[src/rtl/complement_gate_mw.sv]
// complement_gate_mw: serial sign-magnitude/complement gate from the early bus to the intermediate bus; CGATE_FRAME_CHECK_EN enables the framing check.
module complement_gate_mw #(
  parameter int WORD_BITS = 29,
  parameter int WORDS = 2,
  localparam int BW = $clog2(WORD_BITS),
  localparam int WW = (WORDS > 1) ? $clog2(WORDS) : 1
) (
  input  logic          CLOCK,
  input  logic          rst,
  input  logic          EB_IN,
  input  logic          BLOCK_SYNC,
  input  logic          WORD_SYNC,
  input  logic          XFER,
  input  logic [1:0]    MODE,
  input  logic          FRAME_CLR,
  output logic          IB,
  output logic          SIGN_OUT,
  output logic          MZERO,
  output logic          FRAME_ERR,
  output logic          BUSY,
  output logic [BW-1:0] BIT_POS,
  output logic [WW-1:0] WORD_IDX
);
  typedef enum logic [1:0] {IDLE, PASS, COPY, INVERT} state_t;
  state_t state, state_n;
  logic [BW-1:0] pred_bit, cur_bit;
  logic [WW-1:0] pred_word, cur_word;
  logic bit_wrap, last, start, neg, sign_e, ib_n, mz_n;
  // BIT_POS/WORD_IDX name the bit now on IB; pred_* is where the incoming bit should sit
  assign bit_wrap = BIT_POS == BW'(WORD_BITS - 1);
  assign pred_bit = bit_wrap ? '0 : BIT_POS + 1'b1;
  assign pred_word = !bit_wrap ? WORD_IDX : (WORD_IDX == WW'(WORDS - 1)) ? '0 : WORD_IDX + 1'b1;
  assign cur_word = BLOCK_SYNC ? '0 : pred_word;
`ifdef CGATE_FRAME_CHECK_EN
  logic locked, frame_set;
  assign cur_bit = (BLOCK_SYNC || WORD_SYNC) ? '0 : pred_bit;
  assign frame_set = locked && ((WORD_SYNC && pred_bit != '0) ||
                                (BLOCK_SYNC && (pred_bit != '0 || pred_word != '0)));
  // no prediction exists until the first block sync after reset
  always_ff @(posedge CLOCK) begin
    if (rst) begin
      locked <= 1'b0;
      FRAME_ERR <= 1'b0;
    end else begin
      locked <= locked | BLOCK_SYNC;
      FRAME_ERR <= frame_set | (FRAME_ERR & ~FRAME_CLR);
    end
  end
`else
  logic unused_frame;
  assign unused_frame = WORD_SYNC ^ FRAME_CLR;
  assign cur_bit = BLOCK_SYNC ? '0 : pred_bit;
  assign FRAME_ERR = 1'b0;
`endif
  assign last = (cur_bit == BW'(WORD_BITS - 1)) && (cur_word == WW'(WORDS - 1));
  assign start = XFER && BLOCK_SYNC;
  assign neg = (MODE == 2'b00) ? 1'b0 : (MODE == 2'b10) ? 1'b1 : EB_IN;
  assign sign_e = MODE[1] ? (~MODE[0] & ~EB_IN) : EB_IN;
  assign BUSY = state != IDLE;
  // two's complement serially: copy up to and including the first one, invert afterwards
  always_comb begin
    state_n = state;
    ib_n = 1'b0;
    mz_n = 1'b0;
    if (!XFER) state_n = IDLE;
    else if (start) begin
      ib_n = sign_e;
      state_n = neg ? COPY : PASS;
    end else if (state != IDLE) begin
      ib_n = (state == INVERT) ? ~EB_IN : EB_IN;
      state_n = (state == COPY && EB_IN) ? INVERT : state;
      if (last) begin
        state_n = IDLE;
        mz_n = (state == COPY) && !EB_IN;
      end
    end
  end
  always_ff @(posedge CLOCK) begin
    if (rst) begin
      state <= IDLE;
      BIT_POS <= '0;
      WORD_IDX <= '0;
      IB <= 1'b0;
      SIGN_OUT <= 1'b0;
      MZERO <= 1'b0;
    end else begin
      state <= state_n;
      BIT_POS <= cur_bit;
      WORD_IDX <= cur_word;
      IB <= ib_n;
      MZERO <= mz_n;
      if (start) SIGN_OUT <= sign_e;
    end
  end
endmodule

[config.mk]
export PLATFORM = asap7
export DESIGN_NAME = complement_gate_mw
export DESIGN_NICKNAME = d
export VERILOG_FILES = /design/src/rtl/complement_gate_mw.sv
export SDC_FILE = /design/constraint.sdc
export NUM_CORES = 1
export LEC_CHECK = 0
export BUFFER_PORTS_ARGS = -buffer_cell BUFx2_ASAP7_75t_R
export CAP_MARGIN = 20
export CORE_MARGIN = 1.2
export CORE_UTILIZATION = 53
export CORNER = TC
export CTS_BUF_LIST = BUFx2_ASAP7_75t_R
export DETAILED_ROUTE_END_ITERATION = 8
export GPL_TIMING_DRIVEN = 0
export HOLD_SLACK_MARGIN = 6.0
export PLACE_DENSITY = 0.87
export SLEW_MARGIN = 20
export SYNTH_ARGS = -nofsm -noshare
export SYNTH_HDL_FRONTEND = slang
export SYNTH_SLANG_ARGS = --single-unit
export TNS_END_PERCENT = 20
[constraint.sdc]
# times in ps, capacitances in fF
create_clock -name CLOCK -period 235 [get_ports CLOCK]
set_clock_uncertainty 5 [all_clocks]
set_input_delay 11.75 -clock CLOCK [delete_from_list [all_inputs] [get_ports CLOCK]]
set_output_delay 11.75 -clock CLOCK [all_outputs]
set_load 10 [all_outputs]
==> results of run 1 <==
==> metrics by stage <==
stage	power, uW	setup WS, ps	instances	area [um2]	util (%)
global placement	81.2	31.4	119	11.1	71.6
CTS	116	30.7	124	11.5	74.0
global route	120	25.6	125	11.5	74.4
detailed placement	81.4	30.9	119	11.1	71.6
floorplan	76.0	13.1	75	9.13	-
finish	116	31.9	125	11.5	74.4
==> cells by family after synthesis <==
logic type	count (synthesis)
AOI/OAI and AO/OA	14
xor gates and xnor gates	3
buffers and inverters	18
DFF	11
other	1
and+or+nand+nor	28
==> registers in the layout (all words and copies together) (netlist names) <==
name / cells
state: 2
BIT_POS: 5
IB: 1
MZERO: 1
WORD_IDX: 1
SIGN_OUT: 1
==> final timing paths <==
path,end,slack (ps),cells past startpoint
max reg2reg,MZERO,34,3
min reg2reg,BIT_POS[4],67,2
min,BIT_POS[4],9,3
max,BIT_POS[1],32,2
==> worst min-delay path, delay by kind of cell <==
family | cells | cell delay, ps
buffers and inverters | 1 | 20
AOI/OAI and AO/OA | 1 | 9
and+or+nand+nor | 1 | 27
==> area by class of cell <==
cell class	instances	area, um2	area share, %
clock buffer	4	0.292	2.53
multi-input combinational	45	4.94	42.8
sequential	11	3.21	27.8
timing repair buffer	18	1.31	11.4
tie	1	0.0437	0.379
tap	28	0.816	7.07
buffer	2	0.219	1.89
inverter	16	0.714	6.19
==> Yosys cell counts, drive strengths merged, types with 2 or more instances <==
master / number
DFFHQN: 11
OR2: 3
AND3: 2
OA211: 3
NAND2: 7
XNOR2: 3
AO21: 6
NOR2: 5
INV: 16
AND2: 5
BUF: 2
AND5: 2
OR3: 2
==> metal layers <==
| layer | global-route usage (%) | routed length [um] | vias to the layer above |
|---|---|---|---|
| M3 | 7.77 | 61 | 41 |
| M6 | 0 | 0 | 0 |
| M4 | 2.80 | 18 | 10 |
| M2 | 11.1 | 67 | 324 |
| M1 | - | - | 282 |
| M7 | 0 | 0 | - |
| M5 | 2.77 | 8 | 0 |
==> power by group through the flow <==
stage | sequential [uW] | combinational (uW) | clock (uW)
after floorplan | 59.9 | 16.1 | 0
after CTS | 57.8 | 21.7 | 36.2
final | 57.8 | 21.9 | 36.8
after global routing | 57.8 | 22.8 | 39.1
after global placement | 60.0 | 21.2 | 0
after detailed placement | 60.0 | 21.3 | 0
==> what timing repair did <==
action	CTS	global route
resized for setup	0	0
hold buffers	1	1
endpoints found under the hold margin	2	1
==> flow_metrics.env, run 1 <==
export IMPL_wl_per_cell_um=1.25
export IMPL_gp_congestion=0.488
export IMPL_cp_arrival_ps=186
export IMPL_final_max_slew_viol_count=0
export IMPL_critPathCaptureType="output pin"
export IMPL_yosysWarnings=1
export IMPL_viasPerCell=5.26
export IMPL_clk_pin_slew_worst_paths_ps=21
export IMPL_async_flop_share_pct=0
export IMPL_synth_fa_ha_area_share_pct=0
export IMPL_seq_area_frac_synth_pct=35.1
export IMPL_clk_latency_ps=41
export IMPL_yosys_area_top_type="DFFHQNx1"
export IMPL_drc=0
export IMPL_io_pins=20
export IMPL_yosysUniqueCellTypes=25
export IMPL_avgSynthCellArea_um2=0.122
export IMPL_worst_pin_slew_ps=65.7
export IMPL_final_cell_mix="BUFx2 (23), INVx1 (15), DFFHQNx1 (11), NAND2x1 (7), AO21x1 (6)"
export IMPL_cts_setup_buffers=0
export IMPL_clockRootBuffer="BUFx2"
export IMPL_synth_area_leaders="DFFHQNx1 (35%), INVx1 (7.2%), NAND2x1 (6.7%), AND5x2 (6.4%), AO21x1 (5.8%)"
export IMPL_p_comb_share_pct=18.8
export IMPL_cts_inserted_buffers=3
export IMPL_hp_class="in -> reg"
export IMPL_period_minus_slack_ps=203
export IMPL_switching_power_uw=34.0
export IMPL_hold_start="BLOCK_SYNC"
export IMPL_cellPowerDensity_mw_per_mm2=10100
export IMPL_synthXorXnorAreaFrac_pct=5.27
export IMPL_htree_levels=1
export IMPL_die_area_um2=42.9
export IMPL_nFillCells=90
export IMPL_outcome="finished, final reports clean"
export IMPL_cp_slowest_stage_delay_ps=78
export IMPL_synth_area_um2=9.13
export IMPL_clkPwrFrac_pct=31.6
export IMPL_drv_cap=0
export IMPL_antenna_left=0
export IMPL_path_cells="INVx1 -> BUFx2"
export IMPL_swShare_pct=29.2
export IMPL_start_util_pct=58.8
export IMPL_crit_family="flip-flops"
export IMPL_grt_max_degree=9
export IMPL_clk_path_buf_depth=2
export IMPL_grt_pass1_vias=627
export IMPL_slew_limit_headroom_pct=79.5
export IMPL_crit_buf_inv=2
export IMPL_wirelength_um=156
export IMPL_ys_seq_elements=11
export IMPL_crit_type="reg -> out"
export IMPL_synth_top_area_share_pct=35.1
export IMPL_whs_ps=8.82
export IMPL_synth_simple_area_share_pct=32.7
export IMPL_rows=14
export IMPL_chipWidth_um=6.55
export IMPL_grt_overflow_total=0
export IMPL_syn_nets=84
export IMPL_cts_tree="done"
export IMPL_chipHeight_um=6.55
export IMPL_rr_startpoint="BIT_POS[1]"
export IMPL_grt_setup_unrepaired="false"
export IMPL_post_route_period_util_pct=86.4
export IMPL_max_freq_ghz=4.92
export IMPL_port_buffers=16
export IMPL_place_detailed_hpwl_um=125
export IMPL_power_frac_seq_pct=49.6
export IMPL_drt_iter0_drc=7
export IMPL_critPathLaunch="BIT_POS[1]"
export IMPL_finalSetupViolCount=0
export IMPL_cp_start_kind="flip-flop"
export IMPL_p_int_uw=82.5
export IMPL_clock_sink_count=11
export IMPL_first_pass_iters=2
export IMPL_n_antenna_cell=0
export IMPL_routed_via_count=657
export IMPL_hold_viol_final=0
export IMPL_p_leak_uw=0.0102
export IMPL_tns_ps=0
export IMPL_synth_comb_area_leader="simple AND/OR/NAND/NOR gates"
export IMPL_cp_max_fo=6
export IMPL_grt_use_total_pct=4.92
export IMPL_final_common_cell="BUFx2"
export IMPL_grt_pass1_wl_um=258
export IMPL_syn_to_final_growth_pct=26.5
export IMPL_cpMaxStageDelayCell="DFFHQNx1"
export IMPL_core_um2=15.5
export IMPL_synth_compound_area_share_pct=16.1
export IMPL_netlist_instances=75
export IMPL_fin_nets=107
export IMPL_required_ps=218
export IMPL_drive_above_1_share_pct=45.4
export IMPL_synth_ff_type="DFFHQNx1"
export IMPL_ir_worst_vdd_mv=2.98
No activity file was read; power rests on OpenSTA's default activity.
==> run 2, diff against run 1 <==
--- a/config.mk
+++ b/config.mk
@@ -5,16 +5,17 @@
 export SDC_FILE = /design/constraint.sdc
 export NUM_CORES = 1
 export LEC_CHECK = 0
+export ABC_AREA = 1
 export BUFFER_PORTS_ARGS = -buffer_cell BUFx2_ASAP7_75t_R
 export CAP_MARGIN = 20
 export CORE_MARGIN = 1.2
-export CORE_UTILIZATION = 53
+export CORE_UTILIZATION = 54
 export CORNER = TC
 export CTS_BUF_LIST = BUFx2_ASAP7_75t_R
 export DETAILED_ROUTE_END_ITERATION = 8
 export GPL_TIMING_DRIVEN = 0
 export HOLD_SLACK_MARGIN = 6.0
-export PLACE_DENSITY = 0.87
+export PLACE_DENSITY = 0.88
 export SLEW_MARGIN = 20
 export SYNTH_ARGS = -nofsm -noshare
 export SYNTH_HDL_FRONTEND = slang
==> run 2 against run 1 <==
The flow now finishes with violations (setup timing). Clock-buffer cell count unchanged. Utilization rose by 1.7 points. Flip-flop and latch count is the same. Critical endpoint is now state[1]. Combinational power rose by 13%. Largest power group unchanged. Sequential power grew 0.7%. Largest cell class unchanged. Highest routed layer unchanged.
==> flow_metrics.env, run 2 <==
export IMPL_clk_pin_slew_worst_paths_ps=22
export IMPL_cp_slowest_stage_delay_ps=67
export IMPL_final_cell_mix="BUFx2 (27), INVx1 (16), DFFHQNx1 (11), NOR2x1 (11), AND2x2 (8)"
export IMPL_yosysUniqueCellTypes=20
export IMPL_clk_latency_ps=41
export IMPL_die_area_um2=45.1
export IMPL_first_pass_iters=2
export IMPL_synth_most_common_cell="INVx1"
export IMPL_chipHeight_um=6.71
export IMPL_grt_overflow_total=0
export IMPL_clock_sink_count=11
export IMPL_post_route_period_util_pct=112
export IMPL_final_common_cell="BUFx2"
export IMPL_max_freq_ghz=3.82
export IMPL_period_minus_slack_ps=262
export IMPL_largest_register_ffs=5
export IMPL_synth_comb_area_leader="simple AND/OR/NAND/NOR gates"
export IMPL_synth_top_area_share_pct=31.9
export IMPL_reg2reg_slack_ps=-27
export IMPL_slew_limit_headroom_pct=84.2
export IMPL_rr_worst_depth=9
export IMPL_crit_type="reg -> reg"
export IMPL_regMostFlops="BIT_POS"
export IMPL_worst_slack_ps=-27.0
export IMPL_synth_ff_type="DFFHQNx1"
export IMPL_crit_family="simple AND/OR/NAND/NOR gates"
export IMPL_grt_pass1_wl_um=333
export IMPL_rows=15
export IMPL_wirelength_um=197
export IMPL_violations="setup timing"
export IMPL_viasPerCell=5.15
export IMPL_dr_wl_m4_um=21
export IMPL_cp_arrival_ps=286
export IMPL_grt_max_degree=7
export IMPL_antenna_left=0
export IMPL_port_buffers=16
export IMPL_grt_setup_unrepaired="true"
export IMPL_cts_inserted_buffers=3
export IMPL_async_flop_share_pct=0
export IMPL_cellPowerDensity_mw_per_mm2=9080
export IMPL_syn_nets=97
export IMPL_routed_via_count=752
export IMPL_critPathCaptureType="flip-flop"
export IMPL_hp_class="in -> reg"
export IMPL_rr_endpoint="state[1]"
export IMPL_cp_start_kind="flip-flop"
export IMPL_grt_use_total_pct=6.24
export IMPL_avgSynthCellArea_um2=0.114
export IMPL_nFillCells=74
export IMPL_yosysWarnings=1
export IMPL_yosys_area_top_type="DFFHQNx1"
export IMPL_n_antenna_cell=0
export IMPL_drv_cap=0
export IMPL_ir_worst_vdd_mv=2.84
export IMPL_seq_area_frac_synth_pct=31.9
export IMPL_chipWidth_um=6.71
export IMPL_drive_above_1_share_pct=44.8
export IMPL_grt_pass1_vias=783
export IMPL_core_um2=17.3
export IMPL_io_pins=20
export IMPL_clk_path_buf_depth=2
export IMPL_final_max_slew_viol_count=0
export IMPL_wl_m3_um=100
export IMPL_hold_viol_final=0
export IMPL_min_path_cells=4
export IMPL_synth_fa_ha_area_share_pct=0
export IMPL_start_util_pct=58.1
export IMPL_worst_pin_slew_ps=50.6
export IMPL_largestRegisters="BIT_POS: 5 flops, state: 2 flops"
export IMPL_wl_per_cell_um=1.35
export IMPL_crit_buf_inv=0
export IMPL_hold_start="EB_IN"
export IMPL_synth_compound_area_share_pct=15.7
export IMPL_finalNonFillerCells=146
export IMPL_final_util_pct=76.1
export IMPL_p_leak_uw=0.0119
export IMPL_dpl_cell_area_um2=12.2
export IMPL_synth_simple_area_share_pct=36.6
export IMPL_synth_commonest_cells="INVx1 (17), DFFHQNx1 (11), NOR2x1 (11)"
export IMPL_gp_congestion=0.483
export IMPL_fin_nets=126
export IMPL_synth_area_um2=10.0
export IMPL_drt_iter0_drc=3
export IMPL_path_cells="NOR2x2 -> AND2x4 -> NOR2x1 -> NOR2x1 -> NAND2x1 -> OAI21x1 -> AOI21x1 -> AND2x2 -> NOR2x2"
export IMPL_place_detailed_hpwl_um=139
export IMPL_post_place_ws_ps=-31.4
export IMPL_top_layer="M5"
export IMPL_outcome="complete, but fails checks"
export IMPL_rr_startpoint="BIT_POS[0]"
export IMPL_synthXorXnorAreaFrac_pct=4.93
export IMPL_m2_length_um=67
export IMPL_place_inst=134
export IMPL_netlist_instances=88
export IMPL_clockRootBuffer="BUFx2"
export IMPL_min_to="MZERO"
export IMPL_finalSetupViolCount=3
export IMPL_cts_tree="done"
export IMPL_ys_seq_elements=11
export IMPL_drc=0
export IMPL_required_ps=259
export IMPL_synth_area_leaders="DFFHQNx1 (32%), NOR2x1 (9.6%), AND2x2 (7.8%), INVx1 (7.4%), OAI21x1 (7.0%)"
export IMPL_htree_levels=1
export IMPL_syn_to_final_growth_pct=30.9
export IMPL_cpMaxStageDelayCell="DFFHQNx1"
export IMPL_cp_max_fo=6
export IMPL_stdcell_area_um2=13.2
## run 2: worst max path at each step
stage | slack (ps) | startpoint | cells after the start | to
floorplan | -34 | BIT_POS[2] | 9 | state[0]
global placement | -30 | BIT_POS[2] | 9 | state[1]
detailed placement | -31 | BIT_POS[2] | 9 | state[1]
CTS | -22 | BIT_POS[0] | 9 | state[0]
global route | -40 | BIT_POS[0] | 9 | state[1]
finish | -27 | BIT_POS[0] | 9 | state[1]
## run 2: layout make-up
type	instances	area, um2	share of cell area (%)
Multi-Input combinational cell	54	5.80	44.1
Sequential cell	11	3.21	24.4
Timing Repair Buffer	24	1.84	14.0
Inverter	21	1.02	7.76
Tap cell	30	0.875	6.65
Clock buffer	4	0.292	2.22
Buffer	1	0.0729	0.554
Tie cell	1	0.0437	0.333
## run 2: tightest hold or removal path: cells and delay by family
family                 cells  cell delay (ps)
buffers and inverters      2               33
AND/OR/NAND/NOR            2               24
## run 2: per-stage QoR
stage,total power (uW),TNS [ps],hold WS (ps)
after floorplan,77.9,-76.0,1.46
after global placement,82.6,-65.2,22.5
after detailed placement,83.0,-68.3,23.2
after CTS,119,-46.2,8.69
after global routing,123,-97.0,7.86
final,119,-62.6,8.03
## run 2: timing repair
| action | in CTS | in global routing |
|---|---|---|
| hold buffers | 6 | 0 |
| endpoints found under the setup margin | 3 | 3 |
| gates resized for setup | 1 | 0 |
| pin swaps | 2 | 2 |
| endpoints found under the hold margin | 4 | 0 |
| setup buffers | 2 | 0 |
## run 2: logic make-up (layout without fill, tap and decap cells)
family,count (synthesis),count (layout)
buffers and inverters,22,50
other,1,1
AO/OA/AOI/OAI,14,14
AND/OR/NAND/NOR,37,37
flip-flops,11,11
XOR/XNOR,3,3
## run 2: report_power, final
part           internal, uW  switching [uW]
Sequential             56.7            1.47
Clock                  17.2            19.3
Combinational          9.19            15.5
## run 2: routing by layer
metal	vias up	track usage [%]
M3	49	13.9
M7	-	0
M5	0	2.40
M4	11	2.72
M2	376	11.2
M6	0	0
M1	316	-
==> run 3, diff against run 2 <==
==> constraint.sdc (replaced) <==
# times in ps, capacitances in fF
create_clock -name CLOCK -period 235 [get_ports CLOCK]
set_clock_uncertainty 5 [all_clocks]
set_input_delay 47 -clock CLOCK [delete_from_list [all_inputs] [get_ports CLOCK]]
set_output_delay 47 -clock CLOCK [all_outputs]
set_load 10 [all_outputs]
==> run 3 against run 2 <==
Critical path type unchanged. Sequential share of layout area grew 0.81 points. The flow still finishes with violations (setup timing). Cell count shrank 4.1%. Clock power shrank 3%. Largest cell class unchanged. First-iteration DRC count is the same. Critical path depth grew 1.
==> flow_metrics.env, run 3 (synthesis gave the netlist of run 2 again) <==
export IMPL_clock_sink_count=11
export IMPL_chipWidth_um=6.71
export IMPL_rr_worst_depth=10
export IMPL_p_int_uw=81.9
export IMPL_drc=0
export IMPL_swShare_pct=29.6
export IMPL_clockRootBuffer="BUFx2"
export IMPL_final_max_slew_viol_count=0
export IMPL_cp_arrival_ps=282
export IMPL_period_minus_slack_ps=259
export IMPL_syn_to_final_growth_pct=26.7
export IMPL_power_frac_seq_pct=50.0
export IMPL_largestRegisters="BIT_POS: 5 flops, state: 2 flops"
export IMPL_first_pass_iters=2
export IMPL_clk_pin_slew_worst_paths_ps=21
export IMPL_violations="setup timing"
export IMPL_cp_depth=10
export IMPL_p_comb_share_pct=19.6
export IMPL_cellPowerDensity_mw_per_mm2=9140
export IMPL_port_buffers=16
export IMPL_clk_path_buf_depth=2
export IMPL_crit_family="simple AND/OR/NAND/NOR gates"
export IMPL_finalSetupViolCount=4
export IMPL_cpMaxStageDelayCell="DFFHQNx1"
export IMPL_viasPerCell=4.99
export IMPL_final_common_cell="BUFx2"
export IMPL_rr_startpoint="BIT_POS[2]"
export IMPL_drive_above_1_share_pct=41.8
export IMPL_clk_latency_ps=40
export IMPL_post_route_period_util_pct=110
export IMPL_crit_buf_inv=2
export IMPL_cts_tree="done"
export IMPL_min_path_cells=2
export IMPL_grt_pass1_wl_um=290
export IMPL_worst_path_most_repeated_cell="NOR2x1"
export IMPL_grt_use_total_pct=5.38
export IMPL_drt_iter0_drc=3
export IMPL_hold_start="rst"
export IMPL_rows=15
export IMPL_cts_inserted_buffers=3
export IMPL_wl_m3_um=80
export IMPL_dpl_cell_area_um2=12.2
export IMPL_path_cells="BUFx6f -> INVx3 -> AND2x4 -> NOR2x1 -> NOR2x1 -> NAND2x1 -> OAI21x1 -> AOI21x1 -> AND2x2 -> NOR2x2"
export IMPL_wirelength_um=167
export IMPL_required_ps=258
export IMPL_htree_levels=1
export IMPL_stdcell_area_um2=12.7
export IMPL_critPathCaptureType="flip-flop"
export IMPL_wl_per_cell_um=1.19
export IMPL_gp_congestion=0.483
export IMPL_max_freq_ghz=3.87
export IMPL_hold_buffers=0
export IMPL_crit_type="reg -> reg"
export IMPL_clkPwrFrac_pct=30.4
export IMPL_cp_start_kind="flip-flop"
export IMPL_grt_overflow_total=0
export IMPL_hp_class="in -> reg"
export IMPL_routed_via_count=699
export IMPL_antenna_left=0
export IMPL_die_area_um2=45.1
export IMPL_min_to="SIGN_OUT"
export IMPL_chipHeight_um=6.71
export IMPL_rr_endpoint="state[1]"
export IMPL_largest_register_ffs=5
export IMPL_place_detailed_hpwl_um=139
export IMPL_fin_nets=120
export IMPL_start_util_pct=58.1
export IMPL_switching_power_uw=34.4
export IMPL_p_leak_uw=0.0115
export IMPL_grt_max_degree=7
export IMPL_regMostFlops="BIT_POS"
export IMPL_grt_pass1_vias=712
export IMPL_n_antenna_cell=0
export IMPL_io_pins=20
export IMPL_final_cell_mix="BUFx2 (20), INVx1 (16), DFFHQNx1 (11), NOR2x1 (11), AND2x2 (8)"
export IMPL_hold_viol_final=0
export IMPL_reg2reg_slack_ps=-24
export IMPL_nFillCells=78
export IMPL_m2_length_um=58
export IMPL_core_um2=17.3
export IMPL_dr_wl_m4_um=19
export IMPL_slew_limit_headroom_pct=84.2
export IMPL_cp_max_fo=4
export IMPL_cp_slowest_stage_delay_ps=67
export IMPL_grt_setup_unrepaired="true"
export IMPL_worst_slack_ps=-23.6
export IMPL_drv_cap=0
export IMPL_ir_worst_vdd_mv=2.83
export IMPL_worst_pin_slew_ps=50.6
export IMPL_final_util_pct=73.7
export IMPL_outcome="complete, but fails checks"
==> run 3: changes by cell type in the layout (fill, tap and decap cells not counted) <==
cell and delta:
BUFx2 -7, BUFx3 +1
==> run 3: area by class of cell <==
type	count	area, um2	area share [%]
timing repair buffer	18	1.41	11.1
tap	30	0.875	6.87
clock buffer	4	0.292	2.29
buffer	1	0.0729	0.573
inverter	21	1.02	8.02
multi-input combinational	54	5.80	45.6
tie	1	0.0437	0.344
sequential	11	3.21	25.2
==> run 3: metrics by stage <==
step / worst slack [ps] / instances / hold WS, ps / TNS (ps) / total power (uW)
finish: -23.6 / 140 / 12.6 / -67.7 / 116
CTS: -22.2 / 140 / 11.7 / -62.6 / 117
floorplan: -33.9 / 88 / 36.7 / -76.0 / 77.9
detailed placement: -31.4 / 134 / 58.5 / -68.3 / 83.0
global placement: -30.0 / 134 / 57.8 / -65.2 / 82.6
global route: -37.0 / 140 / 11.0 / -111 / 121
==> run 3: worst max path at each step <==
stage	from	slack, ps	endpoint
2_1_floorplan	BIT_POS[2]	-34	state[0]
3_3_place_gp	BIT_POS[2]	-30	state[1]
3_5_place_dp	BIT_POS[2]	-31	state[1]
4_1_cts	BIT_POS[0]	-22	state[0]
5_1_grt	BIT_POS[0]	-37	state[1]
6_report	BIT_POS[2]	-24	state[1]
==> run 3: metal layers <==
layer,share of wire (%),global-route usage (%),up-vias
M5,4.8,2.40,0
M3,48,11.0,35
M1,-,-,304
M4,11,3.20,11
M6,0,0,0
M7,0,0,-
M2,35,9.76,349
==> run 3: repair_timing <==
item / CTS / global route
setup buffers: 2 / 0
pin swaps: 2 / 2
endpoints found under the setup margin: 4 / 5
gates resized for setup: 2 / 0
==> run 3: worst register-to-register path, delay by kind of cell (launching register included) <==
family / cells / stage delay (ps)
buffers and inverters: 2 / 39
and+or+nand+nor: 6 / 101
DFF: 1 / 67
AOI/OAI and AO/OA: 2 / 35
==> run 3: power by group through the flow <==
stage	logic, uW	clock network, uW	registers [uW]
final	22.8	35.4	58.2
after global routing	23.9	38.6	58.2
after CTS	22.8	36.0	58.2
after detailed placement	22.6	0	60.4
after global placement	22.3	0	60.3
after floorplan	17.7	0	60.2
